## config.mk

```make
export PLATFORM = asap7
export DESIGN_NAME = alu_arbiter_flat
export DESIGN_NICKNAME = d
export VERILOG_FILES = /design/src/rtl/alu_arbiter_pkg.sv /design/src/rtl/alu_arbiter_if.sv /design/src/rtl/alu_arbiter_alu.sv /design/src/rtl/alu_arbiter.sv /design/src/flat_wrapper.sv
export SDC_FILE = /design/constraint.sdc
export NUM_CORES = 1
export LEC_CHECK = 0
export BUFFER_PORTS_ARGS = -buffer_cell BUFx4_ASAP7_75t_R
export CORE_ASPECT_RATIO = 1.2
export CORE_MARGIN = 3
export CORE_UTILIZATION = 28
export CORNER = BC
export DETAILED_ROUTE_END_ITERATION = 7
export HOLD_SLACK_MARGIN = 12.0
export SLEW_MARGIN = 20
export SYNTH_ARGS = -nofsm -noshare
export SYNTH_HDL_FRONTEND = slang
export SYNTH_HIERARCHICAL = 1
export SYNTH_MINIMUM_KEEP_SIZE = 0
export SYNTH_SLANG_ARGS = --single-unit
```

## constraint.sdc

```tcl
# times in ps, capacitances in fF
create_clock -name clk -period 540 [get_ports clk]
set_input_delay 108 -clock clk [delete_from_list [all_inputs] [get_ports clk]]
set_output_delay 108 -clock clk [all_outputs]
set_load 10 [all_outputs]
```

## src/rtl/alu_arbiter_pkg.sv

```systemverilog
// Shared operation codes and controller state encoding for the arbitrated ALU.
package alu_defs;

    localparam logic [3:0] OP_AND  = 4'b0000;
    localparam logic [3:0] OP_OR   = 4'b0001;
    localparam logic [3:0] OP_ADD  = 4'b0010;
    localparam logic [3:0] OP_SUB  = 4'b0110;
    localparam logic [3:0] OP_MULT = 4'b1000;

    typedef enum logic [1:0] {
        ST_IDLE = 2'd0,
        ST_EXEC = 2'd1,
        ST_MULT = 2'd2,
        ST_DONE = 2'd3
    } state_e;

    function automatic logic is_mult(input logic [3:0] op);
        return (op == OP_MULT);
    endfunction

endpackage

```

## src/rtl/alu_arbiter_if.sv

```systemverilog
// Two-requester operation bus plus single response channel of the arbitrated ALU.
interface alu_arbiter_if #(parameter int SIZE = 32);

    logic            req0_valid;
    logic            req0_ready;
    logic [3:0]      req0_op;
    logic [SIZE-1:0] req0_a;
    logic [SIZE-1:0] req0_b;
    logic            req1_valid;
    logic            req1_ready;
    logic [3:0]      req1_op;
    logic [SIZE-1:0] req1_a;
    logic [SIZE-1:0] req1_b;
    logic            rsp_valid;
    logic            rsp_ready;
    logic            rsp_id;
    logic [SIZE-1:0] rsp_lo;
    logic [SIZE-1:0] rsp_hi;
    logic            rsp_zero;
    logic            rsp_overflow;
    logic            busy;

    modport slave (
        input  req0_valid, req0_op, req0_a, req0_b,
        input  req1_valid, req1_op, req1_a, req1_b,
        input  rsp_ready,
        output req0_ready, req1_ready,
        output rsp_valid, rsp_id, rsp_lo, rsp_hi, rsp_zero, rsp_overflow, busy
    );

    modport master (
        output req0_valid, req0_op, req0_a, req0_b,
        output req1_valid, req1_op, req1_a, req1_b,
        output rsp_ready,
        input  req0_ready, req1_ready,
        input  rsp_valid, rsp_id, rsp_lo, rsp_hi, rsp_zero, rsp_overflow, busy
    );

endinterface

```

## src/rtl/alu_arbiter_alu.sv

```systemverilog
// Combinational ALU: AND/OR/ADD/SUB with carry/borrow-out; unsupported codes give zero.
module alu_arbiter_alu
    import alu_defs::*;
#(
    parameter int SIZE = 32
) (
    input  logic [SIZE-1:0] a_i,
    input  logic [SIZE-1:0] b_i,
    input  logic [3:0]      op_i,
    output logic [SIZE-1:0] y_o,
    output logic            cout_o
);

    logic [SIZE:0] sum_s;

    // Operation decode; the extra MSB of sum_s is the carry or borrow-out.
    always_comb begin
        sum_s  = {(SIZE+1){1'b0}};
        y_o    = {SIZE{1'b0}};
        cout_o = 1'b0;
        case (op_i)
            OP_AND: y_o = a_i & b_i;
            OP_OR:  y_o = a_i | b_i;
            OP_ADD: begin
                sum_s  = {1'b0, a_i} + {1'b0, b_i};
                y_o    = sum_s[SIZE-1:0];
                cout_o = sum_s[SIZE];
            end
            OP_SUB: begin
                sum_s  = {1'b0, a_i} - {1'b0, b_i};
                y_o    = sum_s[SIZE-1:0];
                cout_o = sum_s[SIZE];
            end
            default: y_o = {SIZE{1'b0}};
        endcase
    end

endmodule

```

## src/rtl/alu_arbiter.sv

```systemverilog
// Round-robin arbiter in front of a shared ALU; MULT runs as SIZE shift-add steps
// through the ALU adder, and the result is held until the consumer takes it.
module alu_arbiter
    import alu_defs::*;
#(
    parameter int SIZE = 32
) (
    input  logic          clk,
    input  logic          rst_n,
    alu_arbiter_if.slave  bus
);

    localparam int             CW       = $clog2(SIZE + 1);
    localparam logic [CW-1:0]  CNT_LAST = CW'(SIZE);
    localparam logic [CW-1:0]  CNT_ONE  = CW'(1);

    state_e          state_q;
    logic            last_q;
    logic            id_q;
    logic [3:0]      op_q;
    logic [SIZE-1:0] a_q, b_q, acc_q, mlo_q;
    logic [CW-1:0]   cnt_q;
    logic            rsp_valid_q, rsp_id_q, rsp_zero_q, rsp_ovf_q;
    logic [SIZE-1:0] rsp_lo_q, rsp_hi_q;

    logic            grant0_s, grant1_s;
    logic [3:0]      sel_op_s;
    logic [SIZE-1:0] sel_a_s, sel_b_s;
    logic [SIZE-1:0] alu_a_s, alu_b_s, alu_y_s;
    logic [3:0]      alu_op_s;
    logic            alu_cout_s;

    // Grant in IDLE only; last_q=1 means req1 won last, so req0 wins the next tie.
    always_comb begin
        grant0_s = 1'b0;
        grant1_s = 1'b0;
        if (rst_n && (state_q == ST_IDLE)) begin
            if (bus.req0_valid && bus.req1_valid) begin
                grant0_s = last_q;
                grant1_s = ~last_q;
            end else begin
                grant0_s = bus.req0_valid;
                grant1_s = bus.req1_valid;
            end
        end else begin
            grant0_s = 1'b0;
            grant1_s = 1'b0;
        end
        sel_op_s = grant1_s ? bus.req1_op : bus.req0_op;
        sel_a_s  = grant1_s ? bus.req1_a  : bus.req0_a;
        sel_b_s  = grant1_s ? bus.req1_b  : bus.req0_b;
    end

    // During MULT the ALU adds the multiplicand into the running high word.
    always_comb begin
        if (state_q == ST_MULT) begin
            alu_a_s  = acc_q;
            alu_b_s  = mlo_q[0] ? a_q : {SIZE{1'b0}};
            alu_op_s = OP_ADD;
        end else begin
            alu_a_s  = a_q;
            alu_b_s  = b_q;
            alu_op_s = op_q;
        end
    end

    alu_arbiter_alu #(.SIZE(SIZE)) u_alu (
        .a_i    (alu_a_s),
        .b_i    (alu_b_s),
        .op_i   (alu_op_s),
        .y_o    (alu_y_s),
        .cout_o (alu_cout_s)
    );

    // Controller FSM with registered response outputs.
    always_ff @(posedge clk or negedge rst_n) begin
        if (!rst_n) begin
            state_q     <= ST_IDLE;
            last_q      <= 1'b1;
            id_q        <= 1'b0;
            op_q        <= 4'b0000;
            a_q         <= {SIZE{1'b0}};
            b_q         <= {SIZE{1'b0}};
            acc_q       <= {SIZE{1'b0}};
            mlo_q       <= {SIZE{1'b0}};
            cnt_q       <= {CW{1'b0}};
            rsp_valid_q <= 1'b0;
            rsp_id_q    <= 1'b0;
            rsp_zero_q  <= 1'b0;
            rsp_ovf_q   <= 1'b0;
            rsp_lo_q    <= {SIZE{1'b0}};
            rsp_hi_q    <= {SIZE{1'b0}};
        end else begin
            case (state_q)
                ST_IDLE: begin
                    if (grant0_s || grant1_s) begin
                        id_q    <= grant1_s;
                        last_q  <= grant1_s;
                        op_q    <= sel_op_s;
                        a_q     <= sel_a_s;
                        b_q     <= sel_b_s;
                        acc_q   <= {SIZE{1'b0}};
                        mlo_q   <= sel_b_s;
                        cnt_q   <= {CW{1'b0}};
                        state_q <= is_mult(sel_op_s) ? ST_MULT : ST_EXEC;
                    end
                end
                ST_EXEC: begin
                    rsp_lo_q   <= alu_y_s;
                    rsp_hi_q   <= {SIZE{1'b0}};
                    rsp_zero_q <= (alu_y_s == {SIZE{1'b0}});
                    rsp_ovf_q  <= alu_cout_s;
                    rsp_id_q   <= id_q;
                    state_q    <= ST_DONE;
                end
                ST_MULT: begin
                    if (cnt_q == CNT_LAST) begin
                        rsp_lo_q   <= mlo_q;
                        rsp_hi_q   <= acc_q;
                        rsp_zero_q <= (acc_q == {SIZE{1'b0}}) && (mlo_q == {SIZE{1'b0}});
                        rsp_ovf_q  <= (acc_q != {SIZE{1'b0}});
                        rsp_id_q   <= id_q;
                        state_q    <= ST_DONE;
                    end else begin
                        // {carry, sum, multiplier} shifts right one place per step
                        acc_q <= {alu_cout_s, alu_y_s[SIZE-1:1]};
                        mlo_q <= {alu_y_s[0], mlo_q[SIZE-1:1]};
                        cnt_q <= cnt_q + CNT_ONE;
                    end
                end
                ST_DONE: begin
                    if (!rsp_valid_q) begin
                        rsp_valid_q <= 1'b1;
                    end else if (bus.rsp_ready) begin
                        rsp_valid_q <= 1'b0;
                        state_q     <= ST_IDLE;
                    end
                end
                default: state_q <= ST_IDLE;
            endcase
        end
    end

    assign bus.req0_ready   = grant0_s;
    assign bus.req1_ready   = grant1_s;
    assign bus.rsp_valid    = rsp_valid_q;
    assign bus.rsp_id       = rsp_id_q;
    assign bus.rsp_lo       = rsp_lo_q;
    assign bus.rsp_hi       = rsp_hi_q;
    assign bus.rsp_zero     = rsp_zero_q;
    assign bus.rsp_overflow = rsp_ovf_q;
    assign bus.busy         = (state_q != ST_IDLE);

endmodule

```

## src/flat_wrapper.sv

```systemverilog
// flat-port wrapper written by rule: the top's interface ports become plain ports
module alu_arbiter_flat import alu_defs::*;
#(
    parameter int SIZE = 32
)
  (clk, rst_n, bus_req0_valid, bus_req0_op, bus_req0_a, bus_req0_b, bus_req1_valid, bus_req1_op, bus_req1_a, bus_req1_b, bus_rsp_ready, bus_req0_ready, bus_req1_ready, bus_rsp_valid, bus_rsp_id, bus_rsp_lo, bus_rsp_hi, bus_rsp_zero, bus_rsp_overflow, bus_busy);
  alu_arbiter_if #(.SIZE(SIZE)) bus_i ();
  input  logic clk;
  input  logic rst_n;
  input wire logic [$bits(bus_i.req0_valid)-1:0] bus_req0_valid;
  input wire logic [$bits(bus_i.req0_op)-1:0] bus_req0_op;
  input wire logic [$bits(bus_i.req0_a)-1:0] bus_req0_a;
  input wire logic [$bits(bus_i.req0_b)-1:0] bus_req0_b;
  input wire logic [$bits(bus_i.req1_valid)-1:0] bus_req1_valid;
  input wire logic [$bits(bus_i.req1_op)-1:0] bus_req1_op;
  input wire logic [$bits(bus_i.req1_a)-1:0] bus_req1_a;
  input wire logic [$bits(bus_i.req1_b)-1:0] bus_req1_b;
  input wire logic [$bits(bus_i.rsp_ready)-1:0] bus_rsp_ready;
  output wire logic [$bits(bus_i.req0_ready)-1:0] bus_req0_ready;
  output wire logic [$bits(bus_i.req1_ready)-1:0] bus_req1_ready;
  output wire logic [$bits(bus_i.rsp_valid)-1:0] bus_rsp_valid;
  output wire logic [$bits(bus_i.rsp_id)-1:0] bus_rsp_id;
  output wire logic [$bits(bus_i.rsp_lo)-1:0] bus_rsp_lo;
  output wire logic [$bits(bus_i.rsp_hi)-1:0] bus_rsp_hi;
  output wire logic [$bits(bus_i.rsp_zero)-1:0] bus_rsp_zero;
  output wire logic [$bits(bus_i.rsp_overflow)-1:0] bus_rsp_overflow;
  output wire logic [$bits(bus_i.busy)-1:0] bus_busy;
  assign bus_i.req0_valid = bus_req0_valid;
  assign bus_i.req0_op = bus_req0_op;
  assign bus_i.req0_a = bus_req0_a;
  assign bus_i.req0_b = bus_req0_b;
  assign bus_i.req1_valid = bus_req1_valid;
  assign bus_i.req1_op = bus_req1_op;
  assign bus_i.req1_a = bus_req1_a;
  assign bus_i.req1_b = bus_req1_b;
  assign bus_i.rsp_ready = bus_rsp_ready;
  assign bus_req0_ready = bus_i.req0_ready;
  assign bus_req1_ready = bus_i.req1_ready;
  assign bus_rsp_valid = bus_i.rsp_valid;
  assign bus_rsp_id = bus_i.rsp_id;
  assign bus_rsp_lo = bus_i.rsp_lo;
  assign bus_rsp_hi = bus_i.rsp_hi;
  assign bus_rsp_zero = bus_i.rsp_zero;
  assign bus_rsp_overflow = bus_i.rsp_overflow;
  assign bus_busy = bus_i.busy;
  alu_arbiter #(.SIZE(SIZE)) u_core (.clk(clk), .rst_n(rst_n), .bus(bus_i));
endmodule
```

==> impl_metrics.sql, run 1 <==
INSERT INTO impl_metrics (metric_group, metric, value, unit) VALUES
('yosys', 'avgSynthCellArea', '0.132', 'µm²'),
('critical_path', 'worstReg2RegEnd', 'u_core/bus.rsp_zero$_DFFE_PN0P_', ''),
('route', 'viasPerCell', '7.93', ''),
('final_layout', 'design_area', '287', 'µm²'),
('yosys', 'post_synth_instance_area', '250', 'µm²'),
('floorplan', 'die_area', '0.00129', 'mm²'),
('final_layout', 'post_layout_nonfiller_instances', '2533', ''),
('floorplan', 'num_rows', '120', ''),
('yosys', 'yosysWarningCount', '34', ''),
('yosys', 'synthMostInstantiatedCell', 'DFFASRHQNx1', ''),
('placed_design', 'weighted_congestion_reported_at_the_end_of_routability_driven_placement', '0.584', ''),
('yosys', 'synth-seq-area-share', '31.8', '%'),
('timing', 'relSlewSlack', '34.7', '%'),
('yosys', 'synthesis.instances', '1902', ''),
('timing', 'period_needed', '521', 'ps'),
('route', 'postRouteAntennaNets', '0', ''),
('yosys', 'synth_ff_type', 'DFFASRHQNx1', ''),
('timing', 'final-max-slew-violation-count', '0', ''),
('placed_design', 'port_buffers', '211', ''),
('floorplan', 'i_o_pins', '212', ''),
('placed_design', 'placed_area', '282', 'µm²'),
('cts', 'ctsLongestPathBuffers', '3', ''),
('timing', 'final.setup_skew', '8.53', 'ps'),
('route', 'post_drt_wl_per_cell', '3.10', 'µm'),
('critical_path', 'cp_data_arrival_time', '569', 'ps'),
('route', 'dr.first_iter.drc_count', '493', ''),
('yosys', 'synth.ff_latch_count', '210', ''),
('final_layout', 'insertedDiodeCount', '0', ''),
('cts', 'clock_tree.htree_level_count', '1', ''),
('cts', 'cts.root.buffer_cell', 'BUFx8', ''),
('run_status', 'result_of_the_run', 'finished, final reports clean', ''),
('route', 'via_count', '20100', ''),
('cts', 'postCtsHoldBufs', '0', ''),
('global_route', 'via_count_of_the_first_global_routing_pass', '17400', ''),
('route', 'drt-total-wl', '7.85', 'mm'),
('timing', 'setup_viol', '0', ''),
('route', 'detailedRoute.firstPassIterationCount', '4', ''),
('final_layout', 'post_route_cells_drive_above_1_share', '37.0', '%'),
('cts', 'postCtsSetupBuffers', '0', ''),
('global_route', 'wire_length_of_the_first_global_routing_pass', '11.2', 'mm'),
('global_route', 'grt_max_degree', '104', ''),
('timing', 'worst_pin_slew', '209', 'ps'),
('floorplan', 'die_w', '33.3', 'µm'),
('job', 'cap_violations', '0', ''),
('timing', 'timing.fmax', '1920', 'MHz'),
('timing', 'unrepaired_setup_endpoints_after_global_routing', 'no', ''),
('global_route', 'groute.usage.overall', '6.90', '%'),
('route', 'drt_drc_violations_left', '0', ''),
('critical_path', 'timing.critical_path.required', '588', 'ps'),
('final_layout', 'finish.utilization', '32.5', '%'),
('floorplan', 'initial_core_util', '28.3', '%'),
('critical_path', 'r2r-start', 'u_core/state_q[1]$_DFFE_PN0P_', ''),
('yosys', 'post_synth_main_area_contributors', 'DFFASRHQNx1 32%, OA21x2 5.3%, NAND2x1 5.2%', ''),
('cts', 'cts.repair.resized', '0', ''),
('critical_path', 'ff2ff_path_depth', '19', ''),
('hold_path', 'hold_path_class', 'register to register', ''),
('timing', 'final_hold_viol_count', '0', ''),
('critical_path', 'worst_setup_path_startpoint', 'u_core/state_q[1]$_DFFE_PN0P_', ''),
('final_layout', 'number_of_nets_at_the_end_of_the_flow', '2368', ''),
('yosys', 'post_synth_num_cell_types', '52', ''),
('critical_path', 'start_kind', 'register', ''),
('floorplan', 'placeableCoreArea', '884', 'µm²'),
('yosys', 'async_flop_share', '100', '%'),
('placed_design', 'place.detailed.instances', '2512', ''),
('timing', 'setup_tns', '0', 'ps'),
('timing', 'finalCritPeriodShare', '96.6', '%'),
('critical_path', 'worst_setup_path_end_kind', 'register', ''),
('critical_path', 'regToRegSetupSlack', '19', 'ps'),
('floorplan', 'vertical_die_dimension', '38.8', 'µm'),
('cts', 'tritoncts', 'built', ''),
('cts', 'clkTransAtPathRegs', '16', 'ps'),
('final_layout', 'flow.area_growth_from_synthesis', '14.5', '%'),
('critical_path', 'critPathKind', 'register to register', ''),
('yosys', 'synth.largest_area_cell', 'DFFASRHQNx1', ''),
('critical_path', 'worst-path-max-fanout', '20', ''),
('critical_path', 'crit_end', 'u_core/bus.rsp_zero$_DFFE_PN0P_', ''),
('cts', 'numClockSinks', '210', ''),
('cts', 'clk-insertion-delay-late', '66', 'ps'),
('global_route', 'grt_remaining_overflow', '0', ''),
('yosys', 'yosysTopAreaCellShare', '31.8', '%'),
('yosys', 'ys_top_cells_by_count', '210 x DFFASRHQNx1, 188 x INVx1, 148 x NAND2x1', ''),
('placed_design', 'dpl.hpwl', '6.22', 'mm'),
('cts', 'numCtsBuffers', '13', '');
-- state kept, by name (all words and copies together), names as in the netlist, 2 cells and up --
name	flops
u_core/a_q	32
u_core/acc_q	32
u_core/b_q	32
u_core/bus.rsp_hi	32
u_core/bus.rsp_lo	32
u_core/cnt_q	6
u_core/mlo_q	32
u_core/op_q	4
u_core/state_q	2
-- cells in the final DEF, fill, tap and decap left out, drive strengths merged, types with 16 or more instances in the layout --
cell	netlist	layout
AND2	131	131
AND3	31	31
AND4	31	31
AO21	131	131
AO22	38	38
AO221	16	16
AO32	42	42
AOI21	49	49
AOI211	38	38
BUF	153	267
DFFASRHQN	210	210
INV	191	197
MAJ	94	94
NAND2	148	148
NOR2	71	71
OA21	129	129
OA211	50	50
OAI21	55	55
OAI22	35	35
OR2	17	17
OR3	80	80
TIEHI	1	210
XNOR2	70	70
XOR2	21	21
-- worst max-delay path, cell delays in order (launching register included) --
cell	delay, ps
DFFASRHQNx1	44
INVx1	18
NAND2x2	19
BUFx6f	25
OR3x1	27
OAI21x1	19
XNOR2x2	37
OR4x1	26
INVx1	10
AND4x1	23
AOI211x1	18
OAI21x1	29
AO21x1	20
XNOR2x2	25
AO222x2	33
OR4x1	28
OR5x1	33
OR4x1	29
OAI21x1	11
OA22x2	18
-- how the worst min path moves through the flow --
stage / startpoint / endpoint / cells after the start
after floorplan: u_core/last_q$_DFFE_PN1P_ / u_core/last_q$_DFFE_PN1P_ / 1
after global placement: u_core/last_q$_DFFE_PN1P_ / u_core/last_q$_DFFE_PN1P_ / 1
after detailed placement: u_core/last_q$_DFFE_PN1P_ / u_core/last_q$_DFFE_PN1P_ / 1
after CTS: u_core/last_q$_DFFE_PN1P_ / u_core/last_q$_DFFE_PN1P_ / 1
after global routing: u_core/last_q$_DFFE_PN1P_ / u_core/last_q$_DFFE_PN1P_ / 1
final: u_core/last_q$_DFFE_PN1P_ / u_core/last_q$_DFFE_PN1P_ / 1
-- area by class of cell --
class | instances | area, µm²
Fill cell | 4186 | 597
Multi-Input combinational cell | 1347 | 150
Inverter | 191 | 8.40
Clock buffer | 14 | 3.81
Tie cell | 210 | 9.19
Tap cell | 301 | 8.78
Timing Repair Buffer | 253 | 26.0
Clock inverter | 7 | 0.962
Sequential cell | 210 | 79.6
-- cell families after synthesis --
| group | share of synthesized area, % |
|---|---|
| compound gates | 29.4 |
| simple gates | 19.6 |
| buf+inv | 8.36 |
| flops | 31.8 |
| fa+ha+maj | 5.01 |
| xor+xnor | 5.88 |
| other cells | 0.0175 |
-- metal layers --
layer  global-route usage (%)  vias up  wire length, µm
M1                          -     7096                -
M2                       15.1    11500             2750
M3                       14.2     1312             3880
M4                       2.26      184              871
M5                       1.98        2              343
M6                          0        0                1
M7                          0        -                0
-- metrics by stage --
stage,hold slack (ps),worst slack [ps]
floorplan,37.1,14.6
global placement,38.5,36.1
detailed placement,38.6,34.6
CTS,38.7,30.9
global route,40.1,12.3
finish,38.6,18.5
Power of run 1 is not shown: default switching activity piles up to over one toggle a cycle in this logic, so the estimate is an artifact.
==> run 2, diff against run 1 <==
--- a/config.mk
+++ b/config.mk
@@ -15,6 +15,4 @@
 export SLEW_MARGIN = 20
 export SYNTH_ARGS = -nofsm -noshare
 export SYNTH_HDL_FRONTEND = slang
-export SYNTH_HIERARCHICAL = 1
-export SYNTH_MINIMUM_KEEP_SIZE = 0
 export SYNTH_SLANG_ARGS = --single-unit
==> run 2 against run 1 <==
Against the previous run: routed wire length grew 17%; sequential cell count is the same; first-iteration DRC count grew 30%; non-clock buffer count grew 6; core utilization shrank 0.50 points; via count grew 18%; critical path type unchanged; clock skew grew 0.59 ps; global-route usage grew 0.56 points; largest cell class unchanged; die area grew 8.9%; synthesized cell count grew 18%; clock-buffer cell count grew 2; worst setup slack gained 9.9 ps.
==> impl_metrics.sql, run 2 <==
INSERT INTO impl_metrics (metric_group, metric, value, unit) VALUES
('floorplan', 'die_area', '0.00141', 'mm²'),
('hold_path', 'worstHoldPathCells', '1', ''),
('global_route', 'groute.usage.overall', '7.46', '%'),
('route', 'post_drt_wl_per_cell', '3.23', 'µm'),
('critical_path', 'cp_top_family', 'simple AND/OR/NAND/NOR gates', ''),
('timing', 'period_needed', '512', 'ps'),
('placed_design', 'weighted_congestion_reported_at_the_end_of_routability_driven_placement', '0.608', ''),
('route', 'postRouteAntennaNets', '0', ''),
('floorplan', 'i_o_pins', '212', ''),
('yosys', 'synth-seq-area-share', '28.7', '%'),
('floorplan', 'num_rows', '126', ''),
('timing', 'unrepaired_setup_endpoints_after_global_routing', 'no', ''),
('critical_path', 'critPathKind', 'register to register', ''),
('yosys', 'post_synth_instance_area', '278', 'µm²'),
('timing', 'setup_tns', '0', 'ps'),
('final_layout', 'finish.utilization', '31.9', '%'),
('critical_path', 'worst-path-max-fanout', '17', ''),
('job', 'cap_violations', '0', ''),
('yosys', 'ys_top_cells_by_count', '227 x AO21x1, 224 x INVx1, 210 x DFFASRHQNx1', ''),
('cts', 'tritoncts', 'built', ''),
('global_route', 'grt_remaining_overflow', '0', ''),
('route', 'via_count', '23600', ''),
('yosys', 'yosysWarningCount', '1', ''),
('cts', 'clkTransAtPathRegs', '15', 'ps'),
('critical_path', 'critical_path_depth', '18', ''),
('cts', 'clock_tree.htree_level_count', '1', ''),
('floorplan', 'placeableCoreArea', '975', 'µm²'),
('floorplan', 'die_w', '34.7', 'µm'),
('yosys', 'synth_ff_type', 'DFFASRHQNx1', ''),
('route', 'detail_route.wirelength.m2', '3.24', 'mm'),
('timing', 'worst_pin_slew', '215', 'ps'),
('final_layout', 'num-fill-cells', '4674', ''),
('critical_path', 'crit_path_top_delay_cell', 'DFFASRHQNx1', ''),
('critical_path', 'cp_cell_sequence', 'INVx2 > AND2x2 > OA21x2 > OR2x2 > FAx1 > INVx1 > AO21x1 > AO31x2 > OA211x2 > XOR2x2 > OA22x2 > OA21x2 > AND5x1 > AND4x1 > AND4x1 > AND4x1 > AND4x1 > OA22x2', ''),
('timing', 'setup_viol', '0', ''),
('cts', 'clk-insertion-delay-late', '66', 'ps'),
('final_layout', 'layout.cells.most_common', 'AO21x1', ''),
('yosys', 'async_flop_share', '100', '%'),
('critical_path', 'slowest_delay', '67', 'ps'),
('timing', 'finalCritPeriodShare', '94.7', '%'),
('final_layout', 'post_route_cells_drive_above_1_share', '36.0', '%'),
('cts', 'postCtsSetupBuffers', '0', ''),
('yosys', 'synth.largest_area_cell', 'DFFASRHQNx1', ''),
('route', 'viasPerCell', '8.30', ''),
('timing', 'final_hold_viol_count', '0', ''),
('route', 'dr.first_iter.drc_count', '642', ''),
('critical_path', 'timing.critical_path.required', '587', 'ps'),
('hold_path', 'holdCritStartpoint', 'u_core.bus.rsp_overflow$_DFFE_PN0P_', ''),
('route', 'wl_m3', '4.64', 'mm'),
('timing', 'final-max-slew-violation-count', '0', ''),
('timing', 'relSlewSlack', '32.7', '%'),
('placed_design', 'port_buffers', '211', ''),
('route', 'drt_drc_violations_left', '0', ''),
('floorplan', 'vertical_die_dimension', '40.5', 'µm'),
('critical_path', 'path_common_cell', 'AND4x1', ''),
('route', 'drt-total-wl', '9.21', 'mm'),
('cts', 'postCtsHoldBufs', '0', ''),
('yosys', 'post_synth_main_area_contributors', 'DFFASRHQNx1 29%, OA21x2 7.2%, AO21x1 7.2%', ''),
('cts', 'numClockSinks', '210', ''),
('critical_path', 'ff2ff_path_depth', '18', ''),
('global_route', 'grt_max_degree', '105', ''),
('critical_path', 'worst_setup_path_end_kind', 'register', ''),
('cts', 'cts.repair.resized', '0', ''),
('global_route', 'via_count_of_the_first_global_routing_pass', '20100', ''),
('yosys', 'post_synth_num_cell_types', '53', ''),
('critical_path', 'r2r-start', 'u_core.state_q[1]$_DFFE_PN0P_', ''),
('placed_design', 'dpl.hpwl', '7.16', 'mm'),
('cts', 'ctsLongestPathBuffers', '3', ''),
('final_layout', 'insertedDiodeCount', '0', ''),
('timing', 'final.setup_skew', '9.12', 'ps'),
('critical_path', 'critPathBufInv', '2', ''),
('run_status', 'result_of_the_run', 'finished, final reports clean', ''),
('yosys', 'synthMostInstantiatedCell', 'AO21x1', ''),
('critical_path', 'start_kind', 'register', ''),
('final_layout', 'number_of_nets_at_the_end_of_the_flow', '2670', ''),
('final_layout', 'flow.area_growth_from_synthesis', '12.3', '%'),
('global_route', 'wire_length_of_the_first_global_routing_pass', '13.1', 'mm'),
('yosys', 'yosysTopAreaCellShare', '28.7', '%'),
('cts', 'numCtsBuffers', '13', ''),
('route', 'dr_wl_m4', '1.06', 'mm'),
('yosys', 'avgSynthCellArea', '0.123', 'µm²'),
('cts', 'cts.root.buffer_cell', 'BUFx8', ''),
('yosys', 'synthesis.instances', '2248', ''),
('yosys', 'synth.ff_latch_count', '210', ''),
('route', 'detailedRoute.firstPassIterationCount', '4', ''),
('critical_path', 'cp_data_arrival_time', '559', 'ps'),
('critical_path', 'worst_setup_path_startpoint', 'u_core.state_q[1]$_DFFE_PN0P_', ''),
('timing', 'timing.fmax', '1950', 'MHz'),
('hold_path', 'hold_path_class', 'register to register', ''),
('final_layout', 'most-common-layout-cells', '227 x AO21x1, 224 x INVx1, 211 x BUFx4', ''),
('floorplan', 'initial_core_util', '28.4', '%');
## run 2: cell count changes after synthesis, sizes merged, moves of 54 or more
cell	previous run	this run
OA211	50	131
AND2	131	47
OR2	17	75
MAJ	94	40
AO21	131	228
OR4	13	72
AND3	31	96
OA21	129	196
## run 2: layer usage
metal / up-vias / track usage [%] / part of all wire (%)
M7: - / 0 / 0
M6: 0 / 0 / 0
M5: 0 / 1.54 / 2.9
M4: 170 / 2.50 / 11
M3: 1658 / 15.7 / 50
M2: 13500 / 16.3 / 35
M1: 8345 / - / -
## run 2: worst register-to-register path, stage by stage (launching register included)
cell         delay, ps
DFFASRHQNx1         67
INVx2               24
AND2x2              42
OA21x2              31
OR2x2               22
FAx1                18
INVx1               13
AO21x1              20
AO31x2              17
OA211x2             29
XOR2x2              28
OA22x2              16
OA21x2              20
AND5x1              30
AND4x1              26
AND4x1              26
AND4x1              27
AND4x1              24
OA22x2              17
## run 2: layout make-up
cell class / count / area, µm² / area share, %
Timing Repair Buffer: 259 / 26.6 / 8.52
Tie cell: 210 / 9.19 / 2.95
Clock inverter: 4 / 0.700 / 0.225
Sequential cell: 210 / 79.6 / 25.5
Clock buffer: 16 / 4.05 / 1.30
Inverter: 226 / 9.93 / 3.19
Multi-Input combinational cell: 1608 / 172 / 55.3
Tap cell: 316 / 9.21 / 2.96
## run 2: logic make-up after synthesis
family | after synthesis | share of synthesized area (%)
flip-flops | 210 | 28.7
AO/OA/AOI/OAI | 794 | 32.3
other | 1 | 0.0158
buffers and inverters | 429 | 9.25
AND/OR/NAND/NOR | 683 | 22.6
XOR/XNOR | 90 | 5.21
adder cells (fa/ha/maj) | 41 | 1.97
## run 2: metrics by stage
| step | setup WS, ps | instance area [µm²] | hold slack (ps) | instances |
|---|---|---|---|---|
| 2_1_floorplan | 73.6 | 287 | 36.9 | 2457 |
| 3_3_place_gp | 39.3 | 307 | 38.1 | 2829 |
| 3_5_place_dp | 36.8 | 307 | 38.5 | 2829 |
| 4_1_cts | 32.6 | 312 | 38.7 | 2849 |
| 5_1_grt | 16.2 | 312 | 39.4 | 2849 |
| 6_report | 28.4 | 312 | 38.4 | 2849 |
## run 2: final timing paths
kind | to | slack, ps
setup / recovery | u_core.bus.rsp_zero$_DFFE_PN0P_ | 28
hold / removal | u_core.bus.rsp_overflow$_DFFE_PN0P_ | 38
max in group asynchronous | u_core.last_q$_DFFE_PN1P_ | 354
setup reg to reg | u_core.bus.rsp_zero$_DFFE_PN0P_ | 28
hold reg to reg | u_core.bus.rsp_overflow$_DFFE_PN0P_ | 38
min in group asynchronous | u_core.b_q[3]$_DFFE_PN0P_ | 52
Power of run 2 is left out for the same reason.
